===== config.mk =====
export PLATFORM = asap7
export DESIGN_NAME = qspi_bus_arbiter_flat
export DESIGN_NICKNAME = d
export VERILOG_FILES = /design/src/rtl/qspi_bus_arbiter_if.sv /design/src/rtl/qspi_bus_arbiter.sv /design/src/flat_wrapper.sv
export SDC_FILE = /design/constraint.sdc
export NUM_CORES = 1
export LEC_CHECK = 0
export ABC_AREA = 1
export ABC_CLOCK_PERIOD_IN_PS = 620
export BUFFER_PORTS_ARGS = -buffer_cell BUFx3_ASAP7_75t_R
export CORE_MARGIN = 2.5
export CORE_UTILIZATION = 60
export CORNER = TC
export CTS_CLUSTER_DIAMETER = 50
export DETAILED_ROUTE_END_ITERATION = 8
export GPL_TIMING_DRIVEN = 1
export PLACE_DENSITY = 0.84
export SLEW_MARGIN = 20
export SYNTH_ARGS = -nofsm -noshare
export SYNTH_HDL_FRONTEND = slang
export SYNTH_SLANG_ARGS = --single-unit

===== constraint.sdc =====
# times in ps, capacitances in fF
create_clock -name clk -period 620 [get_ports clk]
set_input_delay 62 -clock clk [delete_from_list [all_inputs] [get_ports clk]]
set_output_delay 62 -clock clk [all_outputs]
set_load 0.5 [all_outputs]

===== src/rtl/qspi_bus_arbiter_if.sv =====
// Bundle of the request/grant and pad-control signals between the quad-SPI masters and the arbiter.
// The arbiter connects through the slave modport; requesters and benches use the master modport.
interface qspi_bus_arbiter_if #(
   parameter int NUM_REQ = 3
);
   logic [NUM_REQ-1:0]   req;
   logic [2*NUM_REQ-1:0] req_sel;
   logic [NUM_REQ-1:0]   gnt;
   logic [1:0]           gnt_idx;
   logic                 busy;
   logic [2:0]           ce_n;
   logic                 yield;
   logic                 err_sel;

   modport master (
      output req, req_sel,
      input  gnt, gnt_idx, busy, ce_n, yield, err_sel
   );

   modport slave (
      input  req, req_sel,
      output gnt, gnt_idx, busy, ce_n, yield, err_sel
   );
endinterface


===== src/rtl/qspi_bus_arbiter.sv =====
// Round-robin owner of the shared quad-SPI pin group: grants one master at a time,
// enforces a CE-high gap between owners and flags long holds with yield.
module qspi_bus_arbiter #(
   parameter int NUM_REQ    = 3,
   parameter int CPH_CYCLES = 2,
   parameter int MAX_HOLD   = 64,
   parameter int HOLD_W     = 8
) (
   input logic              clk,
   input logic              rst_n,
   qspi_bus_arbiter_if.slave bus
);

   localparam int GAP_W = (CPH_CYCLES > 1) ? $clog2(CPH_CYCLES) : 1;

   typedef enum logic [1:0] {
      S_IDLE  = 2'd0,
      S_GRANT = 2'd1,
      S_GAP   = 2'd2
   } state_t;

   state_t              r_state;
   logic [1:0]          r_ptr;
   logic [HOLD_W-1:0]   r_hold;
   logic [GAP_W-1:0]    r_gap;
   logic [NUM_REQ-1:0]  r_gnt;
   logic [1:0]          r_gnt_idx;
   logic                r_busy;
   logic [2:0]          r_ce_n;
   logic                r_yield;
   logic                r_err_sel;

   logic [NUM_REQ-1:0]  w_eligible;
   logic [1:0]          w_sel [NUM_REQ];
   logic                w_bad_sel;
   logic                w_pick_valid;
   logic [1:0]          w_pick_idx;
   logic [1:0]          w_cand;
   logic                w_arb_edge;

   // NOTE: every signal written here gets a default first, so no path leaves it unassigned (no latch).
   always_comb begin
      w_eligible   = '0;
      w_bad_sel    = 1'b0;
      w_pick_valid = 1'b0;
      w_pick_idx   = 2'd0;
      w_cand       = 2'd0;
      for (int i = 0; i < NUM_REQ; i++) begin
         w_sel[i]      = bus.req_sel[2*i +: 2];
         w_eligible[i] = bus.req[i] && (w_sel[i] != 2'd3);
         w_bad_sel     = w_bad_sel | (bus.req[i] && (w_sel[i] == 2'd3));
      end
      // Scan from the far end back to the pointer so the nearest eligible index wins.
      for (int j = NUM_REQ - 1; j >= 0; j--) begin
         w_cand = 2'((int'(r_ptr) + j) % NUM_REQ);
         if (w_eligible[w_cand]) begin
            w_pick_valid = 1'b1;
            w_pick_idx   = w_cand;
         end
      end
   end

   assign w_arb_edge = (r_state == S_IDLE) || ((r_state == S_GAP) && (r_gap == '0));

   // NOTE: sequential state uses non-blocking assignments so all registers update from pre-edge values.
   always_ff @(posedge clk or negedge rst_n) begin
      if (!rst_n) begin
         r_state   <= S_IDLE;
         r_ptr     <= 2'd0;
         r_hold    <= '0;
         r_gap     <= '0;
         r_gnt     <= '0;
         r_gnt_idx <= 2'd0;
         r_busy    <= 1'b0;
         r_ce_n    <= 3'b111;
         r_yield   <= 1'b0;
         r_err_sel <= 1'b0;
      end else begin
         r_err_sel <= r_err_sel | w_bad_sel;

         case (r_state)
            S_GRANT: begin
               if (!bus.req[r_gnt_idx]) begin
                  r_state <= S_GAP;
                  r_gap   <= GAP_W'(CPH_CYCLES - 1);
                  r_gnt   <= '0;
                  r_busy  <= 1'b0;
                  r_ce_n  <= 3'b111;
                  r_yield <= 1'b0;
                  r_ptr   <= (r_gnt_idx == 2'(NUM_REQ - 1)) ? 2'd0 : r_gnt_idx + 2'd1;
               end else begin
                  if (r_hold != HOLD_W'(MAX_HOLD)) r_hold <= r_hold + 1'b1;
                  if (r_hold >= HOLD_W'(MAX_HOLD - 1)) r_yield <= 1'b1;
               end
            end
            S_GAP: begin
               if (r_gap != '0) r_gap <= r_gap - 1'b1;
            end
            default: ;
         endcase

         // The release edge is only in S_GRANT, so it can never coincide with arbitration.
         if (w_arb_edge) begin
            if (w_pick_valid) begin
               r_state   <= S_GRANT;
               r_gnt     <= NUM_REQ'(1) << w_pick_idx;
               r_gnt_idx <= w_pick_idx;
               r_busy    <= 1'b1;
               r_ce_n    <= ~(3'b001 << w_sel[w_pick_idx]);
               r_hold    <= '0;
               r_yield   <= 1'b0;
            end else begin
               r_state <= S_IDLE;
            end
         end
      end
   end

   assign bus.gnt     = r_gnt;
   assign bus.gnt_idx = r_gnt_idx;
   assign bus.busy    = r_busy;
   assign bus.ce_n    = r_ce_n;
   assign bus.yield   = r_yield;
   assign bus.err_sel = r_err_sel;

endmodule


===== src/flat_wrapper.sv =====
// flat-port wrapper written by rule: the top's interface ports become plain ports
module qspi_bus_arbiter_flat 
#(
   parameter int NUM_REQ    = 3,
   parameter int CPH_CYCLES = 2,
   parameter int MAX_HOLD   = 64,
   parameter int HOLD_W     = 8
)
  (clk, rst_n, bus_req, bus_req_sel, bus_gnt, bus_gnt_idx, bus_busy, bus_ce_n, bus_yield, bus_err_sel);
  qspi_bus_arbiter_if #(.NUM_REQ(NUM_REQ)) bus_i ();
  input logic clk;
  input logic rst_n;
  input wire logic [$bits(bus_i.req)-1:0] bus_req;
  input wire logic [$bits(bus_i.req_sel)-1:0] bus_req_sel;
  output wire logic [$bits(bus_i.gnt)-1:0] bus_gnt;
  output wire logic [$bits(bus_i.gnt_idx)-1:0] bus_gnt_idx;
  output wire logic [$bits(bus_i.busy)-1:0] bus_busy;
  output wire logic [$bits(bus_i.ce_n)-1:0] bus_ce_n;
  output wire logic [$bits(bus_i.yield)-1:0] bus_yield;
  output wire logic [$bits(bus_i.err_sel)-1:0] bus_err_sel;
  assign bus_i.req = bus_req;
  assign bus_i.req_sel = bus_req_sel;
  assign bus_gnt = bus_i.gnt;
  assign bus_gnt_idx = bus_i.gnt_idx;
  assign bus_busy = bus_i.busy;
  assign bus_ce_n = bus_i.ce_n;
  assign bus_yield = bus_i.yield;
  assign bus_err_sel = bus_i.err_sel;
  qspi_bus_arbiter #(.NUM_REQ(NUM_REQ), .CPH_CYCLES(CPH_CYCLES), .MAX_HOLD(MAX_HOLD), .HOLD_W(HOLD_W)) u_core (.clk(clk), .rst_n(rst_n), .bus(bus_i));
endmodule

After elaboration in Yosys (flattened, before gate mapping)
Index checks and enable logic that the tools add are counted.
W data, S select, Z words.
{"block": "word_totals", "regBits": 24, "latchBits": 0, "mem_bits_rw": 0, "romBits": 0, "elab_cells": 107, "n_memories": 0}
{"block": "op_classes", "n_addsub": 5, "mul": 0, "n_div": 3, "n_lt_le_gt_ge": 6, "n_eq_ne": 12, "shift": 2, "n_mux": 47, "n_bitwise": 7, "reduce_logical": 15}
{"cell": "$mod A32 B3 Y32 const B", "count": 2}
{"cell": "$mux W8", "count": 5}
{"cell": "$mod A3 B3 Y32 const B", "count": 1}
{"cell": "$mux W3", "count": 8}
{"cell": "$mux W1", "count": 19}
{"cell": "$mux W2", "count": 9}
{"cell": "$lt A2 B3 Y1 const B", "count": 4}
{"cell": "$eq A2 B2 Y1 const B", "count": 5}
{"cell": "$add A8 B1 Y8 const B", "count": 1}
{"cell": "$bmux W1 S2", "count": 4}
{"cell": "$ge A8 B6 Y1 const B", "count": 1}
{"cell": "$ne A2 B2 Y1 const B", "count": 4}
{"cell": "$ne A8 B7 Y1 const B", "count": 1}
{"cell": "$reduce_and A2 Y1", "count": 4}
{"cell": "$logic_and A1 B1 Y1", "count": 7}
{"cell": "$shl A1 B2 Y3 const A", "count": 2}
{"cell": "$bmux W2 S2", "count": 1}
{"cell": "$reduce_bool A2 Y1", "count": 2}
{"cell": "$add A2 B1 Y3 const B", "count": 1}
{"cell": "$add A2 B2 Y3 const B", "count": 1}
{"cell": "$ge A3 B3 Y1 const B", "count": 1}
{"cell": "$not A2 Y3", "count": 1}
{"cell": "$not A3 Y3", "count": 1}
{"cell": "$or A1 B1 Y1", "count": 3}
{"cell": "8 further kinds", "count": 9}

Depth between registers and ports, before layout
Gate-level depths: netlist (run 1).
{"block": "logic_depth", "word_depth": 15, "depth_mapped": 12}

Worst setup path after synthesis (run 1)
OpenSTA, ideal clock, no wires.
{"block": "synth_path", "path_type": "register to register", "start": "register u_core.r_ptr[1]", "end": "register u_core.r_ce_n[2], in the netlist u_core.bus.ce_n[2]", "setup_time_ps": 28.0, "arrival_time_ps": 264.6, "required_time_ps": 592.0, "path_slack_ps": 327.3, "path_stages_with_launch": 12, "n_path_buf": 0, "period_less_slack_ps": 292.7, "path_cell_list": "DFFASRHQNx1 -> INVx3 -> NOR2x2 -> INVx2 -> OAI21x1 -> AOI21x1 -> INVx2 -> AOI21x1 -> INVx3 -> NAND2x2 -> OAI21x1 -> AOI22x1"}
{"block": "synth_via", "elab_chain_cells": 15}
{"element": "start, declared", "line": "qspi_bus_arbiter.sv:23", "rtl": "logic [1:0] r_ptr;"}
{"element": "start signal, assigned", "line": "qspi_bus_arbiter.sv:90", "rtl": "r_ptr <= (r_gnt_idx == 2'(NUM_REQ - 1)) ? 2'd0 : r_gnt_idx + 2'd1;"}
{"element": "$add A2 B2 Y3", "line": "qspi_bus_arbiter.sv:55", "rtl": "w_cand = 2'((int'(r_ptr) + j) % NUM_REQ);"}
{"element": "$mod A32 B3 Y32", "line": "qspi_bus_arbiter.sv:55"}
{"element": "$bmux W1 S2", "line": "qspi_bus_arbiter.sv:56", "rtl": "if (w_eligible[w_cand]) begin"}
{"element": "$mux W1 (implied by the code)", "line": "qspi_bus_arbiter.sv:56"}
{"element": "$mux W2 (3 in series)", "line": "qspi_bus_arbiter.sv:56"}
{"element": "$not A2 Y3 (implied by the code)", "line": "qspi_bus_arbiter.sv:109", "rtl": "r_ce_n <= ~(3'b001 << w_sel[w_pick_idx]);"}
{"element": "$bmux W2 S2", "line": "qspi_bus_arbiter.sv:109"}
{"element": "$mux W2 (implied by the code) (2 in series)", "line": "qspi_bus_arbiter.sv:109"}
{"element": "$shl A1 B2 Y3", "line": "qspi_bus_arbiter.sv:109"}
{"element": "$not A3 Y3", "line": "qspi_bus_arbiter.sv:109"}
{"element": "$mux W3 (*)", "line": "qspi_bus_arbiter.sv:104", "rtl": "if (w_pick_valid) begin"}
{"element": "$mux W3 (*)", "line": "qspi_bus_arbiter.sv:103", "rtl": "if (w_arb_edge) begin"}
{"element": "end signal, assigned", "line": "qspi_bus_arbiter.sv:109"}
{"element": "end, declared", "line": "qspi_bus_arbiter.sv:29", "rtl": "logic [2:0] r_ce_n;"}
Mark *: on every way between the ends. The rest lies on a longest branch, timed or not. The select of a mux whose other input is x is not followed.
A chain may end at the register's enable or synchronous reset.

Worst setup path in the final report (run 1)
{"block": "layout_path", "start": "register u_core.r_ptr[0]", "end": "register u_core.r_ce_n[1], in the netlist u_core.bus.ce_n[1]"}
Same word-level chain as after synthesis.

==> impl_metrics.csv, run 1 <==
group,metric,value,unit
timing,tightest_slew,100,ps
drt,drt-initial-drc-count,13,
setup_path,criticalPathCategory,"flip-flop to flip-flop",
setup_path,crit_family,"simple AND/OR/NAND/NOR gates",
floorplanning,die_width,11.0,µm
setup_path,reg2reg_depth,10,
clocking,clk_latency,49,ps
floorplanning,rows,21,
setup_path,cp.depth,10,
floorplanning,coreArea,33.7,µm²
synth,synth_ff_type,"DFFASRHQNx1",
synth,yosys.area_share.xor_xnor,0.0149,
clocking,post-cts-setup-buffers,0,
floorplanning,dieArea,121,µm²
pwr,p_per_area,8600,mW/mm²
timing,period_minus_slack,363,ps
placement,portBuffers,21,
clocking,cts_tree,"done",
floorplanning,pin_count,22,
drt,routed-wl-m4,53,µm
timing,setup_viol,0,
synth,synth_top_cell_by_area,"DFFASRHQNx1",
drt,vias,1576,
clocking,ctsHoldBuffers,0,
setup_path,path_cells,"INVx3 -> NOR2x2 -> INVx2 -> NOR2x1 -> AOI21x1 -> AOI211x1 -> AOI21x1 -> NOR2x1 -> AND2x2 -> AOI21x1",
drt,wl_per_cell,1.63,µm
finish,multiInputGateArea,10.4,µm²
placement,post_dp_cell_area,25.5,µm²
setup_path,worstReg2RegEnd,"u_core.bus.ce_n[1]",
floorplanning,die_h,11.0,µm
synth,synth_comb_area_leader,"simple AND/OR/NAND/NOR gates",
finish,antenna_cells,0,
drt,drc_errors,0,
finish,fin_nets,224,
finish,fillCellCount,177,
finish,syn_to_final_growth,20.3,%
grt,grt_pass1_vias,1457,
setup_path,rr_startpoint,"u_core.r_ptr[0]",
synth,avgSynthCellArea,0.131,µm²
synth,synth_adder_area_share,0,
outcome,outcome,"finished, final reports clean",
timing,fin_setup_tns,0,ps
finish,seqCellArea,9.10,µm²
timing,rsz0062_at_grt,"false",
clocking,clock_path_buffers,2,
drt,drtPass1Iterations,4,
synth,synth_area,21.5,µm²
drt,drt-total-wl,413,µm
grt,gr-total-overflow,0,
setup_path,worst-path-buf-inv,2,
synth,ys_seq_area_frac,0.422,
placement,hpwlAfterDp,350,µm
synth,synthSimpleGateAreaFrac,0.251,
clocking,cts_root_buffer,"BUFx2",
timing,max_freq,2760,MHz
clocking,path_clk_slew,40,ps
finish,fin_area,25.9,µm²
setup_path,critPathMaxFanout,11,
clocking,cts_buffers,3,
pwr,leakage,17.7,nW
setup_path,r2r_slack,257,ps
synth,synth-compound-area-share,0.219,
clocking,cts_max_level,1,
setup_path,cp_common_cell,"AOI21x1",
drt,dr_wl_m3,229,µm
timing,hold_viol,0,
synth,ys_seq_elements,24,
finish,drive_above_1_share,0.241,
timing,maxSlewViolCount,0,
timing,clock_skew,4.30,ps
timing,relSlewSlack,0.687,
setup_path,max_stage_delay,91,ps
synth,synth.top_cells.by_area,"DFFASRHQNx1, NAND2x1, AOI21x1",
synth,synth_top_cell_area_share,0.422,
drt,wl_m2,124,µm
floorplanning,initial_utilization,0.639,
hold_path,hold_class,"input pin to asynchronous set/reset pin",
timing,post-route-period-util,0.585,
setup_path,cp.required,653,ps
grt,grt_max_degree,25,
drt,vias_per_cell,6.20,
setup_path,cp_slowest_cell,"DFFASRHQNx1",
drt,ant_nets,0,
pwr,vdd_ir_drop_max,2600,µV
clocking,cts_resized,0,
clocking,cts_sinks,24,
synth,yosysMostFrequentCell,"INVx1",
synth,yosysWarnings,1,
run,max_cap_viol_count,0,
synth,async_flop_share,1.00,
synth,ys_top_cells_by_count,"INVx1, DFFASRHQNx1, NAND2x1",
synth,syn_inst,165,
grt,grtUsageTotal,0.0420,
synth,synthDistinctLibCells,29,
setup_path,worst_setup_path_end_kind,"flip-flop",
placement,gp_congestion,0.517,
setup_path,arrival,395,ps
setup_path,cp-start-kind,"flip-flop",
grt,grt_first_pass_wirelength,678,µm
-- metal layers --
layer,vias to the layer above,track usage,part of all wire
M1,595,-,-
M2,861,0.0774,0.30
M3,106,0.0958,0.55
M4,14,0.0223,0.13
M5,0,0.00637,0.015
M6,0,0,0
M7,-,0,0
-- worst max path at each step --
| stage | slack (ps) | from | end |
|---|---|---|---|
| after global routing | 243 | u_core.r_ptr[1] | u_core.bus.ce_n[1] |
| after global placement | 276 | u_core.r_ptr[1] | u_core.bus.ce_n[1] |
| after floorplan | 327 | u_core.r_ptr[1] | u_core.bus.ce_n[2] |
| after CTS | 259 | u_core.r_ptr[1] | u_core.bus.ce_n[1] |
| final | 257 | u_core.r_ptr[0] | u_core.bus.ce_n[1] |
| after detailed placement | 266 | u_core.r_ptr[0] | u_core.bus.ce_n[1] |
-- through the flow --
step	power [W]	util	setup WS, ps	hold slack [ps]	instances
after global placement	0.000198	0.758	276	56.7	250
after CTS	0.000223	0.769	259	12.0	254
after floorplan	0.000177	-	327	35.3	188
after detailed placement	0.000200	0.758	266	58.3	250
final	0.000223	0.769	257	10.9	254
after global routing	0.000232	0.769	243	9.24	254
-- worst register-to-register path: cells and delay by family (launching register included) --
family | cells | stage delay (ps)
compound gates | 4 | 104
buf+inv | 2 | 36
flops | 1 | 91
simple gates | 4 | 116
-- flip-flops by register name, indices dropped and copies added, names as in the netlist --
signal and cells:
u_core.bus.yield 1, u_core.r_hold 8, u_core.bus.ce_n 3, u_core.bus.gnt_idx 2, u_core.r_ptr 2, u_core.bus.err_sel 1
u_core.bus.gnt 3, u_core.r_state 2, u_core.bus.busy 1, u_core.r_gap 1
-- where the power goes --
group	leakage, nW	internal [W]	switching [W]	total (W)
Sequential	3.97	0.0000566	0.0000125	0.0000691
Combinational	13.3	0.0000522	0.0000775	0.000130
Clock	0.443	0.0000104	0.0000135	0.0000239
-- cell usage in the layout (no fill, tap or decap), types with 2 or more instances in the layout --
master       count
INVx1           29
NOR2x1          11
OR3x1            6
BUFx2            3
NAND2x1         18
AND3x1          12
AND2x2           4
INVx2            4
AO21x1          11
NOR2x2           3
AOI211x1         2
AOI21x1         11
TIEHIx1         24
INVx3            5
OA21x2           3
OAI21x1          8
DFFASRHQNx1     24
BUFx3           21
-- logic make-up (layout without fill, tap and decap cells) --
logic type,after synthesis,after routing
AND/OR/NAND/NOR,58,58
AO/OA/AOI/OAI,41,41
buffers and inverters,39,63
flip-flops,24,24
XOR/XNOR,2,2
other,1,24
-- final cells by class --
| class | count | share of cell area |
|---|---|---|
| repair buffers | 21 | 0.0709 |
| inverters | 38 | 0.0720 |
| clock buffers | 4 | 0.0152 |
| well taps | 42 | 0.0473 |
| tie cells | 24 | 0.0405 |
| flip-flops and latches | 24 | 0.351 |
| multi-input cells | 101 | 0.403 |
Note: power is estimated with default switching activity, not from simulation.
==> run 2: changes to the inputs <==
- ABC_CLOCK_PERIOD_IN_PS: 620 -> 330
- CORE_UTILIZATION: 60 -> 52
- PLACE_DENSITY: 0.84 -> 0.77
- clock period: 620 -> 330 ps (I/O delays scaled with it)
==> run 2 against run 1 <==
- clock-buffer cell count is the same
- cell count up 3.1%
- power is 91% higher
- wire length increased by 3.4%
- design area is 1.9% higher
- clock power grew 88%
- global-route usage down 0.20 points
- clock skew is 1.3 ps higher
- hold slack lost 6.8 ps
==> impl_metrics.csv, run 2 (synthesis gave the netlist of run 1 again) <==
group,metric,value,unit
outcome,outcome,"finished, final reports clean",
timing,post-route-period-util,0.958,
hold_path,whs_path_depth,4,
clocking,path_clk_slew,41,ps
placement,gp_congestion,0.514,
hold_path,worst_hold_startpoint,"bus_req_sel[4]",
timing,relSlewSlack,0.795,
finish,top_register,"u_core.r_hold",
pwr,leakage,18.1,nW
finish,final_cell_mix,"INVx1, DFFASRHQNx1, TIEHIx1, BUFx3, NAND2x1",
finish,antenna_cells,0,
drt,highest_layer,"M5",
drt,vias_per_cell,5.95,
drt,routed-wl-m4,46,µm
grt,grt_max_degree,16,
grt,grt_first_pass_wirelength,701,µm
clocking,cts_tree,"done",
finish,syn_to_final_growth,22.5,%
setup_path,rr_startpoint,"u_core.r_ptr[1]",
pwr,vdd_ir_drop_max,5410,µV
timing,max_freq,3160,MHz
clocking,cts_resized,0,
pwr,clkPwrFrac,0.106,
pwr,p_switching,0.000196,W
floorplanning,rows,23,
finish,fin_nets,228,
drt,drt-initial-drc-count,18,
hold_path,worstHoldEndpoint,"u_core.bus.ce_n[1]",
setup_path,arrival,350,ps
pwr,p_per_area,16100,mW/mm²
grt,grt_pass1_vias,1480,
setup_path,critPathMaxFanout,6,
placement,hpwlAfterDp,352,µm
timing,rsz0062_at_grt,"false",
drt,vias,1558,
setup_path,worstReg2RegEnd,"u_core.bus.ce_n[0]",
placement,portBuffers,21,
clocking,cts_buffers,3,
drt,dr_wl_m3,234,µm
finish,drive_above_1_share,0.255,
grt,grtUsageTotal,0.0400,
timing,maxSlewViolCount,0,
placement,dp_slack,17.6,ps
setup_path,reg2reg_depth,10,
clocking,cts_max_level,1,
drt,drtPass1Iterations,4,
drt,wl_m2,137,µm
drt,drc_errors,0,
timing,fin_setup_tns,0,ps
floorplanning,pin_count,22,
setup_path,criticalPathCategory,"flip-flop to flip-flop",
setup_path,cp.required,364,ps
finish,layout.cells.non_filler,262,
drt,drt-total-wl,427,µm
floorplanning,die_width,11.4,µm
setup_path,r2r_slack,14,ps
timing,setup_viol,0,
pwr,share_comb_of_total_power,0.589,
drt,wl_per_cell,1.63,µm
finish,layout_commonest_cell,"INVx1",
clocking,post-cts-setup-buffers,0,
pwr,seqPwrFrac,0.305,
drt,ant_nets,0,
timing,hold_viol,0,
setup_path,cp-start-kind,"flip-flop",
pwr,p_int,0.000229,W
setup_path,startpoint,"u_core.r_ptr[1]",
clocking,ctsHoldBuffers,3,
hold_path,hold_class,"input pin to flip-flop",
clocking,cts_root_buffer,"BUFx2",
floorplanning,initial_utilization,0.544,
floorplanning,coreArea,39.6,µm²
run,max_cap_viol_count,0,
timing,clock_skew,5.57,ps
timing,period_minus_slack,316,ps
setup_path,worst_setup_path_end_kind,"flip-flop",
timing,tightest_slew,65.7,ps
clocking,clock_path_buffers,2,
timing,setup_ws,14.0,ps
grt,gr-total-overflow,0,
clocking,cts_sinks,24,
placement,placed_cells,255,
floorplanning,die_h,11.4,µm
finish,largest_reg_flops,8,
floorplanning,dieArea,131,µm²
pwr,swShare,0.460,
clocking,clk_latency,50,ps
## run 2: cell type report
cell class                 count  area [µm²]
timing repair buffer          25        2.20
tie                           24        1.05
inverter                      38        1.87
tap                           46        1.34
sequential                    24        9.10
clock buffer                   4       0.394
multi-input combinational    101        10.4
fill                         238        13.2
## run 2: through the flow
stage	area, µm²	hold slack, ps	utilization	total power (W)
global route	26.4	5.81	0.667	0.000443
floorplan	22.5	6.33	-	0.000333
detailed placement	25.8	43.6	0.651	0.000383
CTS	26.4	4.32	0.667	0.000427
global placement	25.8	43.0	0.651	0.000378
finish	26.4	4.06	0.667	0.000425
## run 2: per-layer routing
layer | global-route usage | up-vias
M1 | - | 603
M2 | 0.0725 | 862
M3 | 0.0914 | 81
M4 | 0.0167 | 12
M5 | 0.0113 | 0
M6 | 0 | 0
M7 | 0 | -
## run 2: power by group through the flow
stage               registers, W  logic, W  clock network (W)
detailed placement      0.000132  0.000251                  0
CTS                     0.000130  0.000253          0.0000451
floorplan               0.000129  0.000204                  0
finish                  0.000130  0.000250          0.0000449
global placement        0.000132  0.000246                  0
global route            0.000131  0.000264          0.0000478
## run 2: worst max path at each step
| stage | endpoint | depth (start not counted) |
|---|---|---|
| 3_3_place_gp | u_core.bus.ce_n[2] | 11 |
| 6_report | u_core.bus.ce_n[0] | 10 |
| 2_1_floorplan | u_core.bus.ce_n[2] | 11 |
| 4_1_cts | u_core.bus.ce_n[0] | 10 |
| 5_1_grt | u_core.bus.ce_n[1] | 10 |
| 3_5_place_dp | u_core.bus.ce_n[2] | 11 |
## run 2: critical path, cell delays in order (launching register included)
cell         delay (ps)
DFFASRHQNx1          92
INVx3                19
NOR2x2               18
INVx2                17
OAI21x1              14
AOI21x1              20
AOI211x1             16
AOI21x1              28
NOR2x1               32
AND2x2               32
AOI21x1              12
==> run 3: changes to the inputs <==
- PLACE_DENSITY: 0.77 -> 0.84
==> run 3 against run 2 <==
- utilization decreased by 0.37 points
- design area down 0.55%
- sequential power about the same
- maximum frequency up 0.95%
- worst setup slack gained 3.0 ps
- combinational power barely moved
- flip-flop and latch count stayed put
- via count down 0.83%
- critical path type unchanged
- critical endpoint unchanged
- largest power group unchanged
- highest routed layer unchanged
==> impl_metrics.csv, run 3 (synthesis gave the netlist of run 1 again) <==
group,metric,value,unit
outcome,outcome,"finished, final reports clean",
setup_path,cp_common_cell,"AOI21x1",
setup_path,arrival,344,ps
finish,syn_to_final_growth,21.9,%
setup_path,cp_slowest_cell,"DFFASRHQNx1",
drt,wl_m2,142,µm
timing,tightest_slew,65.0,ps
finish,antenna_cells,0,
timing,clock_skew,4.07,ps
floorplanning,dieArea,131,µm²
pwr,swShare,0.465,
drt,drt-initial-drc-count,26,
setup_path,rr_startpoint,"u_core.r_ptr[1]",
finish,layout.cells.non_filler,262,
setup_path,max_stage_delay,91,ps
timing,rsz0062_at_grt,"false",
finish,fin_area,26.2,µm²
drt,dr_wl_m3,190,µm
placement,portBuffers,21,
floorplanning,pin_count,22,
clocking,cts_sinks,24,
clocking,cts_tree,"done",
hold_path,hold_class,"input pin to flip-flop",
finish,drive_above_1_share,0.255,
pwr,p_switching,0.000191,W
pwr,share_comb_of_total_power,0.604,
clocking,post-cts-setup-buffers,0,
timing,hold_slack,7.14,ps
drt,routed-wl-m4,41,µm
placement,hpwlAfterDp,320,µm
clocking,path_clk_slew,37,ps
timing,hold_viol,0,
finish,final_cell_mix,"INVx1, DFFASRHQNx1, TIEHIx1, BUFx3, NAND2x1",
setup_path,reg2reg_depth,11,
clocking,cts_root_buffer,"BUFx2",
drt,drc_errors,0,
pwr,p_int,0.000220,W
finish,layout_commonest_cell,"INVx1",
setup_path,criticalPathCategory,"flip-flop to flip-flop",
timing,fin_setup_tns,0,ps
floorplanning,rows,23,
grt,gr-total-overflow,0,
floorplanning,coreArea,39.6,µm²
hold_path,worst_hold_startpoint,"bus_req_sel[4]",
hold_path,worstHoldEndpoint,"u_core.bus.ce_n[1]",
grt,grt_pass1_vias,1364,
drt,drt-total-wl,386,µm
grt,grtUsageTotal,0.0363,
hold_path,whs_path_depth,4,
drt,drtPass1Iterations,2,
grt,grt_first_pass_wirelength,635,µm
clocking,cts_buffers,3,
placement,post_dp_cell_area,25.8,µm²
setup_path,r2r_slack,17,ps
setup_path,worst_setup_path_end_kind,"flip-flop",
pwr,clkPwrFrac,0.081,
timing,relSlewSlack,0.797,
setup_path,worstReg2RegEnd,"u_core.bus.ce_n[0]",
setup_path,worst-path-buf-inv,3,
pwr,seqPwrFrac,0.315,
floorplanning,die_width,11.4,µm
timing,post-route-period-util,0.948,
clocking,cts_max_level,1,
floorplanning,initial_utilization,0.544,
setup_path,path_cells,"INVx3 -> NOR2x2 -> NAND2x1 -> AOI21x1 -> INVx2 -> AOI21x1 -> INVx3 -> NOR2x1 -> OAI21x1 -> NOR2x2 -> AOI21x1",
timing,period_minus_slack,313,ps
finish,largest_reg_flops,8,
floorplanning,die_h,11.4,µm
drt,vias_per_cell,5.90,
setup_path,cp-start-kind,"flip-flop",
drt,wl_per_cell,1.47,µm
drt,vias,1545,
timing,setup_viol,0,
timing,max_freq,3190,MHz
timing,maxSlewViolCount,0,
pwr,p_per_area,15700,mW/mm²
finish,fin_nets,229,
pwr,p_total,0.000411,W
clocking,clock_path_buffers,2,
placement,gp_congestion,0.513,
placement,placed_cells,256,
pwr,vdd_ir_drop_max,5360,µV
run,max_cap_viol_count,0,
grt,grt_max_degree,17,
drt,ant_nets,0,
setup_path,crit_family,"flip-flops",
clocking,clk_latency,47,ps
setup_path,critPathMaxFanout,4,
pwr,leakage,17.9,nW
finish,top_register,"u_core.r_hold",
setup_path,cp.required,361,ps
-- run 3: cell types whose count changed in the layout (fill, tap and decap cells not counted) --
cell,change
BUFx8,-1
BUFx3,+2
BUFx6f,-1
-- run 3: worst max-delay path by stage --
stage	start	end	slack [ps]	cells past startpoint
finish	u_core.r_ptr[1]	u_core.bus.ce_n[0]	17	11
floorplan	u_core.r_ptr[1]	u_core.bus.ce_n[2]	37	11
global route	u_core.r_ptr[0]	u_core.bus.ce_n[1]	5	11
CTS	u_core.r_ptr[0]	u_core.bus.ce_n[0]	17	11
detailed placement	u_core.r_ptr[0]	u_core.bus.ce_n[2]	22	11
global placement	u_core.r_ptr[1]	u_core.bus.ce_n[2]	26	11
-- run 3: through the flow --
step | utilization | worst slack (ps)
floorplan | - | 37.3
global placement | 0.652 | 26.4
detailed placement | 0.652 | 22.1
CTS | 0.663 | 17.3
global route | 0.663 | 4.66
finish | 0.663 | 17.0
-- run 3: per-layer routing --
layer  share of wire  global-route usage  vias up
M4              0.11              0.0161       11
M5             0.028              0.0140        0
M2              0.37              0.0764      855
M6                 0                   0        0
M3              0.49              0.0705       75
M7                 0                   0        -
M1                 -                   -      604
-- run 3: power by group through the flow --
stage	logic, W	clock network (W)	registers (W)
after floorplan	0.000204	0	0.000129
after global placement	0.000247	0	0.000132
after detailed placement	0.000249	0	0.000132
after CTS	0.000250	0.0000340	0.000129
after global routing	0.000262	0.0000361	0.000131
final	0.000248	0.0000332	0.000129
-- run 3: worst min-delay path, stage by stage --
cell and delay (ps):
BUFx3 16, NAND2x1 10, OAI21x1 9, AOI21x1 9
-- run 3: final cells by class --
cell class / instances / area, µm²
timing repair buffer: 26 / 2.23
tap: 46 / 1.34
sequential: 24 / 9.10
multi-input combinational: 101 / 10.4
tie: 24 / 1.05
inverter: 38 / 1.87
fill: 214 / 13.3
clock buffer: 3 / 0.219
-- run 3: repair_timing --
item	CTS	global route
resized for setup	0	0
hold buffers	3	0
hold endpoints to repair	24	0
